`config.mk`:
```
export PLATFORM = asap7
export DESIGN_NAME = alu_share_arbiter
export DESIGN_NICKNAME = d
export VERILOG_FILES = /design/src/rtl/alu_share_arbiter.sv
export SDC_FILE = /design/constraint.sdc
export NUM_CORES = 1
export LEC_CHECK = 0
export BUFFER_PORTS_ARGS = -buffer_cell BUFx2_ASAP7_75t_R
export CAP_MARGIN = 40
export CORE_UTILIZATION = 51
export CORNER = BC
export CTS_BUF_LIST = BUFx8_ASAP7_75t_R
export CTS_CLUSTER_DIAMETER = 50
export CTS_CLUSTER_SIZE = 16
export DETAILED_ROUTE_END_ITERATION = 8
export PLACE_DENSITY = 0.86
export SYNTH_ARGS = -nofsm -noshare
export SYNTH_HDL_FRONTEND = slang
export SYNTH_SLANG_ARGS = --single-unit
```
`constraint.sdc`:
```
# times in ps, capacitances in fF
create_clock -name clk -period 416 [get_ports clk]
set_input_delay 62.4 -clock clk [delete_from_list [all_inputs] [get_ports clk]]
set_output_delay 62.4 -clock clk [all_outputs]
set_load 1 [all_outputs]
```
`src/rtl/alu_share_arbiter.sv`:
```
// -----------------------------------------------------------------------------
// alu_share_arbiter
//
// Purpose:
//   Time-shares one 64-bit ALU_wrapper among NREQ requesters. A round-robin
//   arbiter picks one valid requester while idle. Its operands are registered
//   and drive the ALU for one full cycle. The ALU result is captured into a
//   response register, which is then offered on a valid/ready handshake.
//   Sequence: IDLE -> EXEC -> RESP -> IDLE.
//
// Parameters:
//   NREQ  number of requesters (2..8)
//   IDW   width of rsp_id / grant index; must be able to hold NREQ-1
//
// Ports:
//   clk, rst_n          clock, synchronous active-low reset
//   req_valid/ready     per-requester request handshake (ready is one-hot or 0)
//   req_ctrl/a/b        packed per-requester op (2b) and operands (64b each)
//   rsp_valid/ready     response handshake
//   rsp_id              index of the requester that owns the response
//   rsp_result, rsp_cc  ALU result and {ZF,SF,OF}
//   alu_control/a/b     registered operands driven to the ALU_wrapper
//   alu_out, alu_of     result and overflow returned by the ALU_wrapper
//
// Configuration:
//   ALU_ARB_CC_EN  defined   -> {ZF,SF,OF} captured with the result and held
//                               until the next capture.
//                  undefined -> no flag logic; rsp_cc is constant 3'b000.
// -----------------------------------------------------------------------------
module alu_share_arbiter #(
  parameter int NREQ = 2,
  parameter int IDW  = 1
) (
  input  logic              clk,
  input  logic              rst_n,
  input  logic [NREQ-1:0]   req_valid,
  output logic [NREQ-1:0]   req_ready,
  input  logic [2*NREQ-1:0] req_ctrl,
  input  logic [64*NREQ-1:0] req_a,
  input  logic [64*NREQ-1:0] req_b,
  output logic              rsp_valid,
  input  logic              rsp_ready,
  output logic [IDW-1:0]    rsp_id,
  output logic [63:0]       rsp_result,
  output logic [2:0]        rsp_cc,
  output logic [1:0]        alu_control,
  output logic [63:0]       alu_a,
  output logic [63:0]       alu_b,
  input  logic [63:0]       alu_out,
  input  logic              alu_of
);

  typedef enum logic [1:0] {
    S_IDLE = 2'd0,
    S_EXEC = 2'd1,
    S_RESP = 2'd2
  } state_t;

  state_t          state_q, state_d;
  logic [IDW-1:0]  last_grant_q, last_grant_d;
  logic [IDW-1:0]  id_q, id_d;
  logic [1:0]      ctrl_q, ctrl_d;
  logic [63:0]     a_q, a_d;
  logic [63:0]     b_q, b_d;
  logic [63:0]     result_q, result_d;

  // Unpacked views of the per-requester request buses.
  logic [1:0]  ctrl_arr [NREQ];
  logic [63:0] a_arr    [NREQ];
  logic [63:0] b_arr    [NREQ];

  for (genvar gi = 0; gi < NREQ; gi++) begin : g_unpack
    assign ctrl_arr[gi] = req_ctrl[2*gi +: 2];
    assign a_arr[gi]    = req_a[64*gi +: 64];
    assign b_arr[gi]    = req_b[64*gi +: 64];
  end

  // ---------------------------------------------------------------------------
  // Round-robin pick: first valid requester starting just after the last
  // grant, wrapping at NREQ. The offset walk keeps the priority rotation
  // explicit and avoids a modulo on a non-power-of-two NREQ.
  // ---------------------------------------------------------------------------
  logic           grant_found;
  logic [IDW-1:0] grant_idx;
  int             scan_idx;

  always_comb begin
    grant_found = 1'b0;
    grant_idx   = '0;
    scan_idx    = 0;
    for (int k = 1; k <= NREQ; k++) begin
      scan_idx = int'(last_grant_q) + k;
      if (scan_idx >= NREQ) begin
        scan_idx = scan_idx - NREQ;
      end
      if (!grant_found && req_valid[scan_idx]) begin
        grant_found = 1'b1;
        grant_idx   = IDW'(scan_idx);
      end
    end
  end

  // Request accept happens only while idle; rst_n gating keeps a requester
  // from seeing a handshake that the reset edge is about to discard.
  logic accept;
  assign accept = (state_q == S_IDLE) && grant_found && rst_n;

`ifdef ALU_ARB_CC_EN
  logic [2:0] cc_q, cc_d;
  logic       cap_of;
  // Logical ops never overflow, whatever the ALU reports on its OF pin.
  assign cap_of = (ctrl_q[1] == 1'b0) ? alu_of : 1'b0;
`else
  logic unused_alu_of;
  assign unused_alu_of = alu_of;
`endif

  // ---------------------------------------------------------------------------
  // State register
  // ---------------------------------------------------------------------------
  always_ff @(posedge clk) begin
    if (!rst_n) begin
      state_q      <= S_IDLE;
      last_grant_q <= IDW'(NREQ - 1);
      id_q         <= '0;
      ctrl_q       <= '0;
      a_q          <= '0;
      b_q          <= '0;
      result_q     <= '0;
`ifdef ALU_ARB_CC_EN
      cc_q         <= '0;
`endif
    end else begin
      state_q      <= state_d;
      last_grant_q <= last_grant_d;
      id_q         <= id_d;
      ctrl_q       <= ctrl_d;
      a_q          <= a_d;
      b_q          <= b_d;
      result_q     <= result_d;
`ifdef ALU_ARB_CC_EN
      cc_q         <= cc_d;
`endif
    end
  end

  // ---------------------------------------------------------------------------
  // Next-state and datapath register updates. Operand registers only change
  // on an accept, so the ALU inputs do not toggle in IDLE or RESP.
  // ---------------------------------------------------------------------------
  always_comb begin
    state_d      = state_q;
    last_grant_d = last_grant_q;
    id_d         = id_q;
    ctrl_d       = ctrl_q;
    a_d          = a_q;
    b_d          = b_q;
    result_d     = result_q;
`ifdef ALU_ARB_CC_EN
    cc_d         = cc_q;
`endif
    case (state_q)
      S_IDLE: begin
        if (accept) begin
          ctrl_d       = ctrl_arr[grant_idx];
          a_d          = a_arr[grant_idx];
          b_d          = b_arr[grant_idx];
          id_d         = grant_idx;
          last_grant_d = grant_idx;
          state_d      = S_EXEC;
        end
      end
      S_EXEC: begin
        result_d = alu_out;
`ifdef ALU_ARB_CC_EN
        cc_d     = {(alu_out == 64'd0), alu_out[63], cap_of};
`endif
        state_d  = S_RESP;
      end
      S_RESP: begin
        if (rsp_ready) begin
          state_d = S_IDLE;
        end
      end
      default: begin
        state_d = S_IDLE;
      end
    endcase
  end

  // ---------------------------------------------------------------------------
  // Outputs
  // ---------------------------------------------------------------------------
  for (genvar gi = 0; gi < NREQ; gi++) begin : g_ready
    assign req_ready[gi] = accept && (grant_idx == IDW'(gi));
  end

  always_comb begin
    rsp_valid   = (state_q == S_RESP);
    rsp_id      = id_q;
    rsp_result  = result_q;
    alu_control = ctrl_q;
    alu_a       = a_q;
    alu_b       = b_q;
`ifdef ALU_ARB_CC_EN
    rsp_cc      = cc_q;
`else
    rsp_cc      = 3'b000;
`endif
  end

endmodule
```
`asap7_excerpts/config.mk`:
```
# Excerpt of asap7/config.mk
# A value set with ?= is a default, which the design's own settings replace.
export DONT_USE_CELLS          = *x1p*_ASAP7* *xp*_ASAP7*
export DONT_USE_CELLS          += SDF* ICG*
export PLACE_DENSITY ?= 0.60
export MIN_ROUTING_LAYER       ?= M2
export MIN_CLK_ROUTING_LAYER   ?= M4
export MAX_ROUTING_LAYER       ?= M7
```
`asap7_excerpts/tech.lef`:
```
# Excerpt of asap7/lef/asap7_tech_1x_201209.lef
LAYER M2
  TYPE ROUTING ;
  DIRECTION HORIZONTAL ;
  WIDTH 0.018 ;
  PITCH 0.045 0.036 ;
END M2
LAYER M3
  TYPE ROUTING ;
  DIRECTION VERTICAL ;
  PITCH 0.036 ;
  WIDTH 0.018 ;
END M3
LAYER M4
  TYPE ROUTING ;
  DIRECTION HORIZONTAL ;
  PITCH 0.048 ;
  WIDTH 0.024 ;
END M4
LAYER M5
  TYPE ROUTING ;
  DIRECTION VERTICAL ;
  PITCH 0.048 ;
  WIDTH 0.024 ;
END M5
LAYER M6
  TYPE ROUTING ;
  DIRECTION HORIZONTAL ;
  PITCH 0.064 ;
  WIDTH 0.032 ;
END M6
LAYER M7
  TYPE ROUTING ;
  DIRECTION VERTICAL ;
  PITCH 0.064 ;
  WIDTH 0.032 ;
  TYPE ROUTING ;
  DIRECTION VERTICAL ;
END M7
# Excerpt of asap7/lef/asap7sc7p5t_28_R_1x_220121a.lef
SITE asap7sc7p5t
  CLASS CORE ;
  SIZE 0.054 BY 0.270 ;
END asap7sc7p5t
```
`asap7_excerpts/setRC.tcl`:
```
# Excerpt of asap7/setRC.tcl
# Resistance in kohm and capacitance in fF, per um of wire. Final timing uses extracted values instead.
set_layer_rc -layer M2 -resistance 4.62311E-02 -capacitance 1.84542E-01
set_layer_rc -layer M3 -resistance 3.63251E-02 -capacitance 1.53955E-01
set_layer_rc -layer M4 -resistance 2.03083E-02 -capacitance 1.89434E-01
set_layer_rc -layer M5 -resistance 1.93005E-02 -capacitance 1.71593E-01
set_layer_rc -layer M6 -resistance 1.18619E-02 -capacitance 1.76146E-01
set_layer_rc -layer M7 -resistance 1.25311E-02 -capacitance 1.47030E-01
set_wire_rc -signal -resistance 3.23151E-02 -capacitance 1.73323E-01
set_wire_rc -clock -resistance 5.13971E-02 -capacitance 1.44549E-01
```
`asap7_excerpts/cells.lib`:
```
/* Parts of the Liberty data used for synthesis and timing (excerpt, values as in the source).
   Cells: for some kinds of gate, the type with the most instances after synthesis of run 1. It also
   covers part of the worst setup path after synthesis of run 1. Some of that path's arcs have their
   delay table, with only the index points near the path's slews and loads. Of an arc's conditions,
   only those that set its delay on the path are kept. The other tables are samples, cut to their
   first index points. All files have the units and conditions of the first. Other cells, attributes
   and tables are omitted. */
/* asap7/lib/NLDM/asap7sc7p5t_AO_RVT_FF_nldm_211120.lib.gz */
library (asap7sc7p5t_AO_RVT_FF_nldm_211120) {
  delay_model : table_lookup;
  capacitive_load_unit (1,ff);
  leakage_power_unit : "1pW";
  time_unit : "1ps";
  voltage_unit : "1V";
  nom_temperature : 0;
  nom_voltage : 0.77;
  operating_conditions (PVT_0P77V_0C) {
    process : 1;
    temperature : 0;
    voltage : 0.77;
  }
  cell (AO21x1_ASAP7_75t_R) {
    area : 0.08748;
    leakage_power () {
      value : 82.0151;
    }
    pin (Y) {
      direction : output;
      function : "(A1 * A2) + (B)";
    }
    pin (A1) {
      direction : input;
      capacitance : 0.620008;
    }
    pin (A2) {
      direction : input;
      capacitance : 0.634173;
    }
    pin (B) {
      direction : input;
      capacitance : 0.634463;
    }
  }
}
/* asap7/lib/NLDM/asap7sc7p5t_INVBUF_RVT_FF_nldm_220122.lib.gz */
library (asap7sc7p5t_INVBUF_RVT_FF_nldm_211120) {
  lu_table_template (delay_template_7x7_x1) {
    variable_1 : input_net_transition;
    variable_2 : total_output_net_capacitance;
  }
  cell (BUFx3_ASAP7_75t_R) {
    area : 0.08748;
    pin (Y) {
      direction : output;
      function : "A";
      timing () {
        related_pin : "A";
        timing_sense : positive_unate;
        timing_type : combinational;
        cell_fall (delay_template_7x7_x1) {
          index_1 ("5, 10");
          index_2 ("2.88, 5.76");
          values ( \
            "13.7857, 16.5021", \
            "15.4008, 18.1104" \
          );
        }
      }
    }
    pin (A) {
      direction : input;
      capacitance : 0.693513;
    }
  }
  cell (BUFx6f_ASAP7_75t_R) {
    area : 0.1458;
    pin (Y) {
      direction : output;
      function : "A";
      timing () {
        related_pin : "A";
        timing_sense : positive_unate;
        timing_type : combinational;
        cell_fall (delay_template_7x7_x1) {
          index_1 ("10, 20, 40");
          index_2 ("5.76, 11.52, 23.04");
          values ( \
            "14.9841, 17.745, 22.5971", \
            "18.0847, 20.795, 25.6444", \
            "22.59, 25.426, 30.38" \
          );
        }
      }
    }
    pin (A) {
      direction : input;
      capacitance : 1.33316;
    }
  }
  cell (INVx1_ASAP7_75t_R) {
    area : 0.04374;
    leakage_power () {
      value : 32.6162;
    }
    pin (Y) {
      direction : output;
      function : "!A";
    }
    pin (A) {
      direction : input;
      capacitance : 0.683716;
    }
  }
  cell (INVx3_ASAP7_75t_R) {
    area : 0.0729;
    pin (Y) {
      direction : output;
      function : "!A";
      timing () {
        related_pin : "A";
        timing_sense : negative_unate;
        timing_type : combinational;
        cell_fall (delay_template_7x7_x1) {
          index_1 ("20, 40");
          index_2 ("2.88, 5.76");
          values ( \
            "8.23703, 11.5694", \
            "10.3766, 14.8628" \
          );
        }
      }
    }
    pin (A) {
      direction : input;
      capacitance : 1.95945;
    }
  }
}
/* asap7/lib/NLDM/asap7sc7p5t_OA_RVT_FF_nldm_211120.lib.gz */
library (asap7sc7p5t_OA_RVT_FF_nldm_211120) {
  lu_table_template (delay_template_7x7_x1) {
    variable_1 : input_net_transition;
    variable_2 : total_output_net_capacitance;
  }
  power_lut_template (power_template_7x7_x1) {
    variable_1 : input_transition_time;
    variable_2 : total_output_net_capacitance;
  }
  cell (OA211x2_ASAP7_75t_R) {
    area : 0.11664;
    pin (Y) {
      direction : output;
      function : "(A1 * B * C) + (A2 * B * C)";
      timing () {
        related_pin : "B";
        timing_sense : positive_unate;
        timing_type : combinational;
        when : "(A1 * A2 * C)";
        cell_fall (delay_template_7x7_x1) {
          index_1 ("10, 20");
          index_2 ("1.44, 2.88");
          values ( \
            "27.1545, 30.0301", \
            "30.2822, 33.1619" \
          );
        }
      }
    }
    pin (A1) {
      direction : input;
      capacitance : 0.541166;
    }
    pin (A2) {
      direction : input;
      capacitance : 0.570419;
    }
    pin (B) {
      direction : input;
      capacitance : 0.437017;
    }
    pin (C) {
      direction : input;
      capacitance : 0.447261;
    }
  }
  cell (OA21x2_ASAP7_75t_R) {
    area : 0.10206;
    leakage_power () {
      value : 118.393;
    }
    pin (Y) {
      direction : output;
      function : "(A1 * B) + (A2 * B)";
      internal_power () {
        related_pin : "B";
        when : "(!A1 * A2)";
        rise_power (power_template_7x7_x1) {
          index_1 ("5, 10");
          index_2 ("1.44, 2.88");
          values ( \
            "0.2211, 0.231332", \
            "0.215092, 0.224645" \
          );
        }
      }
    }
    pin (A1) {
      direction : input;
      capacitance : 0.618357;
    }
    pin (A2) {
      direction : input;
      capacitance : 0.64849;
    }
    pin (B) {
      direction : input;
      capacitance : 0.636321;
    }
  }
}
/* asap7/lib/NLDM/asap7sc7p5t_SIMPLE_RVT_FF_nldm_211120.lib.gz */
library (asap7sc7p5t_SIMPLE_RVT_FF_nldm_250407) {
  lu_table_template (delay_template_7x7) {
    variable_1 : input_net_transition;
    variable_2 : total_output_net_capacitance;
  }
  cell (AND2x2_ASAP7_75t_R) {
    area : 0.08748;
    cell_leakage_power : 91.3895;
    leakage_power () {
      value : 91.3895;
    }
    pin (Y) {
      direction : output;
      function : "(A * B)";
      timing () {
        related_pin : "B";
        timing_sense : positive_unate;
        timing_type : combinational;
        cell_fall (delay_template_7x7) {
          index_1 ("5, 10, 20");
          index_2 ("1.44, 2.88");
          values ( \
            "13.9294, 16.1726", \
            "15.5715, 17.8149", \
            "18.7696, 20.9977" \
          );
        }
      }
    }
    pin (A) {
      direction : input;
      capacitance : 0.565527;
    }
    pin (B) {
      direction : input;
      capacitance : 0.577011;
    }
  }
  cell (NAND2x2_ASAP7_75t_R) {
    area : 0.1458;
    pin (Y) {
      direction : output;
      function : "(!A) + (!B)";
      timing () {
        related_pin : "B";
        timing_sense : negative_unate;
        timing_type : combinational;
        cell_rise (delay_template_7x7) {
          index_1 ("10, 20");
          index_2 ("1.44, 2.88, 5.76");
          values ( \
            "7.92297, 10.0419, 14.0515", \
            "10.1703, 12.9648, 17.418" \
          );
        }
      }
    }
    pin (A) {
      direction : input;
      capacitance : 2.09909;
    }
    pin (B) {
      direction : input;
      capacitance : 2.22176;
    }
  }
}
/* asap7/lib/NLDM/asap7sc7p5t_SEQ_RVT_FF_nldm_220123.lib */
library (asap7sc7p5t_SEQ_RVT_FF_nldm_220123) {
  power_lut_template (passive_power_template_7x1) {
    variable_1 : input_transition_time;
  }
  cell (DFFHQNx1_ASAP7_75t_R) {
    area : 0.2916;
    leakage_power () {
      value : 150.698;
    }
    pin (QN) {
      direction : output;
      function : "IQN";
    }
    pin (CLK) {
      direction : input;
      capacitance : 0.52201;
      internal_power () {
        when : "(!D * !QN)";
        fall_power (passive_power_template_7x1) {
          index_1 ("5, 10");
          values ( \
            "0.729938, 0.724046" \
          );
        }
      }
    }
    pin (D) {
      direction : input;
      capacitance : 0.62135;
    }
    ff (IQN,IQNN) {
      clocked_on : "CLK";
      next_state : "!D";
    }
  }
}
```
-- The excerpt's cells in the synthesized netlist of run 1
- instances and area (cell ; count ; total area (um^2)):
    OA21x2 ; 262 ; 26.740
    DFFHQNx1 ; 198 ; 57.737
    INVx1 ; 198 ; 8.661
    AO21x1 ; 194 ; 16.971
    AND2x2 ; 132 ; 11.547
    OA211x2 ; 65 ; 7.582
    BUFx3 ; 15 ; 1.312
    BUFx6f ; 2 ; 0.292
    NAND2x2 ; 1 ; 0.146
    INVx3 ; 1 ; 0.073
    types not in the excerpt (9) ; 94 ; 7.275
    total ; 1162 ; 138.335

-- Slew, load and delay along the worst setup path after synthesis of run 1
Ideal clock, no wire load.
- path type: input port to output port
- input arrival: 62.4 ps
- arc by arc (cell ; timing arc ; edge in and out ; input transition (ps) ; output load (fF) ; cell delay (ps) ; output arrival (ps)):
    BUFx3 ; A -> Y ; fall -> fall ; 0.0 ; 4.47 ; 13.7 ; 76.1
    OA211x2 ; B -> Y ; fall -> fall ; 10.7 ; 2.22 ; 28.9 ; 105.0
    NAND2x2 ; B -> Y ; fall -> rise ; 13.3 ; 4.96 ; 14.0 ; 119.0
    INVx3 ; A -> Y ; rise -> fall ; 25.4 ; 5.37 ; 12.0 ; 131.0
    BUFx6f ; A -> Y ; fall -> fall ; 14.7 ; 9.81 ; 18.4 ; 149.3
    BUFx6f ; A -> Y ; fall -> fall ; 11.9 ; 6.84 ; 16.1 ; 165.4
    AND2x2 ; B -> Y ; fall -> fall ; 9.3 ; 1.00 ; 14.7 ; 180.0
- data arrival time: 180.0 ps
- required time: 353.6 ps
- setup slack: 173.6 ps

==> results of run 1 <==
==> how the worst max path moves through the flow <==
stage	cells after the start	startpoint	to
after floorplan	7	rst_n	req_ready[0]
after global placement	6	rst_n	req_ready[0]
after detailed placement	6	rst_n	req_ready[0]
after CTS	5	state_q[0]	req_ready[0]
after global routing	5	state_q[0]	req_ready[0]
final	5	state_q[0]	req_ready[0]
==> critical path, stage by stage, from the launching register on <==
cell      delay [ps]
DFFHQNx1          38
OA211x2           33
NAND2x2           12
INVx3             32
AND2x2            32
BUFx2             14
==> cells in the mapped netlist <==
master,count,share of area
AO21x1,194,0.12
NAND2x1,1,0.00063
TIELOx1,1,0.00032
OR3x1,2,0.0013
INVx3,1,0.00053
NOR2x1,2,0.0013
INVx1,198,0.063
NAND2x2,1,0.0011
BUFx3,15,0.0095
OAI21x1,1,0.00084
BUFx4f,5,0.0042
BUFx2,80,0.042
BUFx6f,2,0.0021
OA21x2,262,0.19
AND2x2,132,0.083
AOI21x1,1,0.00084
OA211x2,65,0.055
AND2x4,1,0.0011
DFFHQNx1,198,0.42
==> stage by stage <==
stage          total power (µW)    util
6_report                   1946  0.6786
5_1_grt                    1990  0.6786
4_1_cts                    1947  0.6774
3_5_place_dp               1411  0.6540
3_3_place_gp               1408  0.6528
2_1_floorplan              1242       -
==> cells by family after synthesis <==
kind of cell / count (synthesis) / share of synthesized area
buffers and inverters: 301 / 0.1211
other: 1 / 0.0003162
DFF: 198 / 0.4174
AOI/OAI and AO/OA: 523 / 0.3725
and+or+nand+nor: 139 / 0.08874
==> area by class of cell <==
class | instances | area share
Clock buffer | 17 | 0.01648
Clock inverter | 15 | 0.01802
Inverter | 199 | 0.04839
Multi-Input combinational cell | 662 | 0.3535
Sequential cell | 198 | 0.3199
Tap cell | 120 | 0.01939
Tie cell | 3 | 0.0007271
Timing Repair Buffer | 540 | 0.2235
==> sequential cells by signal, indices dropped and copies added (netlist names) <==
register	cells
state_q	2
alu_b	64
rsp_id	1
alu_a	64
rsp_result	64
last_grant_q	1
alu_control	2
==> power by group through the flow <==
stage                     clock (µW)  combinational, µW  sequential, µW
after floorplan                    0                378             864
after global placement             0                543             865
after detailed placement           0                545             866
after CTS                        558                548             841
after global routing             576                573             842
final                            555                550             840
==> layer usage <==
metal	global-route usage	vias to the layer above	wire (µm)
M1	-	4700	-
M5	0.08470	6	420
M2	0.2708	5954	1213
M6	0	4	1
M3	0.2286	1013	1626
M7	0	-	0
M4	0.1024	315	751
==> results.json, run 1 <==
{
  "first_global_vias": 11420,
  "portBuffers": 526,
  "ctsResizeCount": 0,
  "insertion_delay_ps": 49,
  "maxCapViolCount": 0,
  "num-fill-cells": 1404,
  "placed_area_um2": 173.9,
  "avgViaCountPerCell": 6.837,
  "rows": 60,
  "nets": 1951,
  "clockBufferDepth": 2,
  "switching_share": 0.2995,
  "drt_wl_total_um": 4013,
  "core_um2": 265.9,
  "rr_worst_depth": 6,
  "fin_ws_ps": 127.6,
  "postCtsHoldBufs": 0,
  "synth_area_um2": 138.3,
  "hold_class": "input pin to flop",
  "combPwrFrac": 0.283,
  "r2r_slack_ps": 169,
  "setup_viol": 0,
  "die-area_um2": 341.1,
  "place_congestion": 0.6189,
  "grt_max_degree": 132,
  "detail_route.wl_per_cell_um": 2.288,
  "worst_slew_pin_slew_ps": 191.7,
  "vias": 11990,
  "area.growth.synth_to_final_pct": 30.46,
  "vdd_drop_max_v": 0.005058,
  "start_util": 0.5202,
  "r2r_end": "alu_b[37]",
  "hold_viol_final": 0,
  "fp.dieW_um": 18.47,
  "place_ws_ps": 143.6,
  "clock_skew_ps": 2.848,
  "slew_headroom": 0.4009,
  "fin_cells": 1754,
  "r2r_start": "state_q[0]",
  "grt.overflow.total": 0,
  "hold_path_depth": 2,
  "clock.fmax_mhz": 3468,
  "multi_input_area_um2": 63.80,
  "rsz0062_at_grt": "no",
  "min_from": "alu_out[7]",
  "p_leak_uw": 0.1157,
  "track_usage": 0.1366,
  "regArea_um2": 57.74,
  "final_cell_mix": "525 x BUFx2, 262 x OA21x2, 198 x INVx1, 198 x DFFHQNx1, 194 x AO21x1",
  "slew_violations": 0,
  "syn_avg_cell_area_um2": 0.1190,
  "dpl.cell_count": 1721,
  "fin_crit_ps": 288.4,
  "synthesis.instances": 1162,
  "worstPathRequired_ps": 354,
  "antenna_cells": 0,
  "cts_max_level": 4,
  "critPathKind": "flop to primary output",
  "powerDensity_nw_per_um2": 10780,
  "final_common_cell": "BUFx2",
  "p_switching_uw": 582.7,
  "first_pass_iters": 4,
  "ant_nets": 0,
  "tns_ps": 0,
  "chipHeight_um": 18.47,
  "finalInstanceArea_um2": 180.5,
  "grt_first_pass_wirelength_um": 5970,
  "ys_ff_latch": 198,
  "hold_slack_ps": 27.73,
  "hpwlAfterDp_um": 3005,
  "period_share": 0.6932,
  "clk_pin_slew_ps": 23,
  "outcome": "finished clean",
  "numCtsBuffers": 17,
  "crit_path_max_fanout": 53,
  "clock-sinks": 198,
  "worstHoldEndpoint": "rsp_result[7]",
  "yosys_warnings": 1,
  "ys_seq_area_frac": 0.4174,
  "post-cts-setup-buffer-count": 0,
  "cp-start-kind": "flop",
  "drive_gt1_frac": 0.6328,
  "pin_count": 531,
  "p_int_uw": 1363,
  "first_iter_violations": 263,
  "clkPwrFrac": 0.285,
  "seq_power_share": 0.432,
  "ys_types": 19,
  "drc": 0,
  "cp-end-kind": "primary output",
  "cts_root_buffer": "BUFx8",
  "crit_arrival_ps": 226,
  "cts_tree": "built"
}
No activity file was read; power rests on OpenSTA's default activity.
==> inputs of run 2 (changes only) <==
Settings changed: ABC_AREA set to 1, CORE_UTILIZATION 51 to 47, PLACE_DENSITY 0.86 to 0.8.
Clock period 416 ps to 250 ps, I/O delays scaled along.
==> results.json, run 2 <==
{
  "drt_wl_total_um": 4858,
  "ys_ff_latch": 198,
  "fin_cells": 2383,
  "vias": 15470,
  "dpl.cell_count": 2172,
  "crit_arrival_ps": 200,
  "ys_types": 13,
  "final_common_cell": "BUFx2",
  "clockBufferDepth": 2,
  "start_util": 0.4784,
  "chipHeight_um": 21.45,
  "syn_avg_cell_area_um2": 0.1125,
  "startpoint": "state_q[1]",
  "post-cts-setup-buffer-count": 0,
  "vdd_drop_max_v": 0.007166,
  "final_cell_mix": "702 x BUFx2, 332 x INVx1, 326 x AOI21x1, 264 x NAND2x1, 198 x DFFHQNx1",
  "rows": 71,
  "pin_count": 531,
  "synth.most_common_cell": "INVx1",
  "clock-sinks": 198,
  "first_pass_iters": 3,
  "synth_area_um2": 177.8,
  "r2r_start": "state_q[1]",
  "p_leak_uw": 0.1251,
  "min_from": "req_b[115]",
  "die-area_um2": 460.1,
  "worst_slew_pin_slew_ps": 239.5,
  "cts_max_level": 4,
  "avgViaCountPerCell": 6.491,
  "synthesis.instances": 1580,
  "critPathKind": "flop to primary output",
  "cp-end-kind": "primary output",
  "synthTopCellsByArea": "DFFHQNx1 32%, AOI21x1 21%, NAND2x1 13%",
  "fp.dieW_um": 21.45,
  "detail_route.wl_per_cell_um": 2.039,
  "insertion_delay_ps": 50,
  "drc": 0,
  "rsz0062_at_grt": "no",
  "crit_path_max_fanout": 12,
  "first_global_vias": 15020,
  "period_share": 0.9487,
  "ys.flop_type": "DFFHQNx1",
  "cts_tree": "built",
  "cts_root_buffer": "BUFx8",
  "synth_top_cell_area_share": 0.3247,
  "hold_class": "input pin to flop",
  "ys_seq_area_frac": 0.3247,
  "portBuffers": 526,
  "hold_viol_final": 0,
  "fin_total_pwr_uw": 3530,
  "cp-start-kind": "flop",
  "clk_pin_slew_ps": 16,
  "setup_viol": 0,
  "antenna_cells": 0,
  "num-fill-cells": 1728,
  "first_iter_violations": 197,
  "outcome": "finished clean",
  "area.growth.synth_to_final_pct": 32.26,
  "tns_ps": 0,
  "drive_gt1_frac": 0.3521,
  "grt_max_degree": 62,
  "slew_violations": 0,
  "synthArstFlopShare": 0,
  "clock_skew_ps": 3.230,
  "numCtsBuffers": 17,
  "yosys_warnings": 1,
  "clock.fmax_mhz": 4216,
  "place_congestion": 0.5665,
  "powerDensity_nw_per_um2": 15010,
  "synth_commonest_cells": "331 x INVx1, 326 x AOI21x1, 266 x NAND2x1, 198 x DFFHQNx1, 195 x OAI21x1",
  "maxCapViolCount": 0,
  "fin_crit_ps": 237.2,
  "core_um2": 371.6,
  "ant_nets": 0,
  "hpwlAfterDp_um": 3597,
  "grt_first_pass_wirelength_um": 7546,
  "slew_headroom": 0.2516,
  "grt.overflow.total": 0,
  "track_usage": 0.1271,
  "nets": 2558,
  "yosysTopAreaCell": "DFFHQNx1",
  "worstPathRequired_ps": 213
}
[run 2: cell count changes in the layout (fill, tap and decap cells not counted), sizes merged, moves of 130 or more]
| cell | previous run | this run |
|---|---|---|
| NOR2 | 2 | 133 |
| OAI21 | 1 | 195 |
| AO21 | 194 | 1 |
| AOI21 | 1 | 326 |
| AND2 | 133 | 3 |
| INV | 208 | 343 |
| NAND2 | 2 | 266 |
| BUF | 557 | 768 |
| OA21 | 262 | 0 |
[run 2: path summary, 6_finish.rpt]
check,slack [ps],cells past startpoint,to
setup reg to reg,39,6,alu_a[22]
hold / removal,4,3,alu_b[51]
setup / recovery,13,5,req_ready[0]
hold reg to reg,36,1,rsp_result[5]
[run 2: critical path, stage by stage (launching register included)]
cell and delay [ps]:
DFFHQNx1 48, NAND2x2 17, NOR2x1 29, INVx5 23, NOR2x1 11, BUFx2 17
[run 2: area by class of cell]
class	count	area [µm²]	share of cell area
clock buffers	17	2.974	0.01265
clock inverters	15	2.683	0.01141
inverters	332	14.61	0.06213
multi-input cells	924	96.20	0.4091
flip-flops and latches	198	57.74	0.2455
well taps	142	4.141	0.01761
tie cells	3	0.1312	0.0005580
repair buffers	751	56.61	0.2408
repair inverters	1	0.05832	0.0002480
[run 2: cell families after synthesis]
kind of cell | synth area share
DFF | 0.3247
buffers and inverters | 0.1349
other | 0.0002460
and+or+nand+nor | 0.1978
AOI/OAI and AO/OA | 0.3423
[run 2: per-layer routing]
metal | routed length [µm] | part of all wire | global-route usage | vias up
M1 | - | - | - | 6108
M6 | 0 | 0 | 0 | 0
M2 | 1518 | 0.31 | 0.2587 | 7818
M3 | 2344 | 0.48 | 0.2590 | 1189
M5 | 346 | 0.071 | 0.05409 | 0
M4 | 648 | 0.13 | 0.04933 | 353
M7 | 0 | 0 | 0 | -
[run 2: report_power, final]
part | switching [µW] | internal [µW] | total [µW]
registers | 96.3 | 1360 | 1460
logic | 684 | 499 | 1180
clock network | 523 | 363 | 887
total | 1300 | 2230 | 3530
[run 2: repair_timing]
item,in CTS,in global routing
hold endpoints to repair,178,0
cloned,0,1
endpoints found under the setup margin,1,1
gates resized for setup,1,1
hold buffers,178,0
[run 2: stage by stage]
stage / area (µm²) / utilization / hold slack [ps] / worst slack, ps
floorplan: 177.9 / - / 35.13 / 50.90
global placement: 216.4 / 0.5824 / 35.87 / 34.81
detailed placement: 216.4 / 0.5824 / 36.18 / 31.26
CTS: 235.1 / 0.6325 / 0.002061 / 1.494
global route: 235.1 / 0.6327 / 0.3415 / 0.8362
finish: 235.1 / 0.6327 / 3.741 / 12.83
==> inputs of run 3 (changes only) <==
Settings changed: MAX_ROUTING_LAYER set to M5.
==> results.json, run 3 (synthesized netlist as in run 2, its figures left out) <==
{
  "fin_ws_ps": 17.27,
  "drc": 0,
  "fp.dieW_um": 21.45,
  "first_pass_iters": 4,
  "dr_wl_m4_um": 607,
  "final_cell_mix": "704 x BUFx2, 332 x INVx1, 326 x AOI21x1, 264 x NAND2x1, 198 x DFFHQNx1",
  "cp_slowest_stage_delay_ps": 36,
  "first_global_vias": 14900,
  "cpMostUsedCell": "AOI21x1",
  "final_common_cell": "BUFx2",
  "clock_skew_ps": 2.677,
  "critPathKind": "flop to flop",
  "vias": 15280,
  "ant_nets": 0,
  "grt.overflow.total": 0,
  "cts_tree": "built",
  "p_leak_uw": 0.1249,
  "fin_crit_ps": 232.7,
  "rsz0062_at_grt": "no",
  "drt-m2-wl_um": 1535,
  "tns_ps": 0,
  "portBuffers": 526,
  "worst_slew_pin_slew_ps": 245.2,
  "drive_gt1_frac": 0.3514,
  "clock-sinks": 198,
  "worstPathRequired_ps": 290,
  "pin_count": 531,
  "cp-start-kind": "flop",
  "setup_viol": 0,
  "hold_class": "input pin to flop",
  "avgViaCountPerCell": 6.424,
  "period_share": 0.9309,
  "top_layer_used": "M5",
  "clock.fmax_mhz": 4297,
  "cts_max_level": 4,
  "path_cells": "INVx1 -> NAND2x2 -> BUFx6f -> AOI21x1 -> NOR2x1 -> AOI21x1",
  "cts_root_buffer": "BUFx8",
  "crit_path_top_delay_cell": "DFFHQNx1",
  "hpwlAfterDp_um": 3576,
  "r2r_slack_ps": 17,
  "start_util": 0.4784,
  "fin_total_pwr_uw": 3514,
  "maxCapViolCount": 0,
  "grt_first_pass_wirelength_um": 7493,
  "hold_viol_final": 0,
  "track_usage": 0.1643,
  "die-area_um2": 460.1,
  "drt_wl_total_um": 4821,
  "detail_route.wl_per_cell_um": 2.026,
  "crit_arrival_ps": 273,
  "final_util": 0.6312,
  "m3RoutedLength_um": 2302,
  "slew_headroom": 0.2338,
  "insertion_delay_ps": 50,
  "numCtsBuffers": 17,
  "place_ws_ps": 23.70,
  "clockBufferDepth": 2,
  "crit_path_max_fanout": 58,
  "powerDensity_nw_per_um2": 14980,
  "nets": 2554,
  "area.growth.synth_to_final_pct": 31.93,
  "slew_violations": 0,
  "antenna_cells": 0,
  "first_iter_violations": 163,
  "clk_pin_slew_ps": 15,
  "chipHeight_um": 21.45,
  "place_congestion": 0.6185,
  "grt_max_degree": 59,
  "core_um2": 371.6,
  "cp-end-kind": "flop",
  "rows": 71,
  "vdd_drop_max_v": 0.006404,
  "outcome": "finished clean"
}
==> run 3: cell count changes in the layout (fill, tap and decap cells not counted), sizes merged <==
| cell | before | now |
|---|---|---|
| INV | 343 | 344 |
| BUF | 768 | 765 |
| CKINVDC | 5 | 3 |
==> run 3: metrics by stage <==
| step | area [µm²] | std cells | hold slack, ps |
|---|---|---|---|
| global placement | 215.8 | 2165 | 35.84 |
| global route | 234.6 | 2379 | 0.1145 |
| CTS | 234.5 | 2378 | 0.1007 |
| detailed placement | 216.1 | 2166 | 36.26 |
| finish | 234.6 | 2379 | 3.793 |
| floorplan | 177.9 | 1582 | 35.13 |
==> run 3: worst paths after layout <==
path                         end           start  cells past startpoint
setup / recovery        alu_a[4]    last_grant_q                      6
hold / removal         alu_b[50]      req_b[114]                      3
setup reg to reg        alu_a[4]    last_grant_q                      6
hold reg to reg   rsp_result[11]  rsp_result[11]                      1
==> run 3: layout make-up <==
type | instances | area, µm²
Clock inverter | 15 | 2.231
Tap cell | 142 | 4.141
Tie cell | 3 | 0.1312
Sequential cell | 198 | 57.74
Inverter | 332 | 14.59
Fill cell | 1810 | 137.1
Timing Repair Buffer | 748 | 56.50
Multi-Input combinational cell | 924 | 96.26
Clock buffer | 17 | 2.974
==> run 3: worst max-delay path: cells and delay by family (launching register included) <==
kind | cells | cell delay, ps
compound gates | 2 | 41
simple gates | 2 | 30
flops | 1 | 36
buf+inv | 2 | 39
==> run 3: routing by layer <==
layer | vias to the layer above | track usage
M7 | - | -
M6 | 0 | -
M5 | 0 | 0.05444
M4 | 346 | 0.04916
M3 | 1115 | 0.2556
M2 | 7721 | 0.2581
M1 | 6100 | -
==> run 3: power by group <==
group / switching (µW) / internal, µW / total [µW]
clock: 514 / 361 / 876
sequential: 96.5 / 1360 / 1460
combinational: 682 / 496 / 1180
total: 1290 / 2220 / 3510
==> run 3: what timing repair did <==
action,CTS,global route
setup endpoints to repair,1,1
gates resized for setup,2,0
hold buffers,180,0
hold endpoints to repair,180,0
pin swaps,0,1
setup buffers,0,1
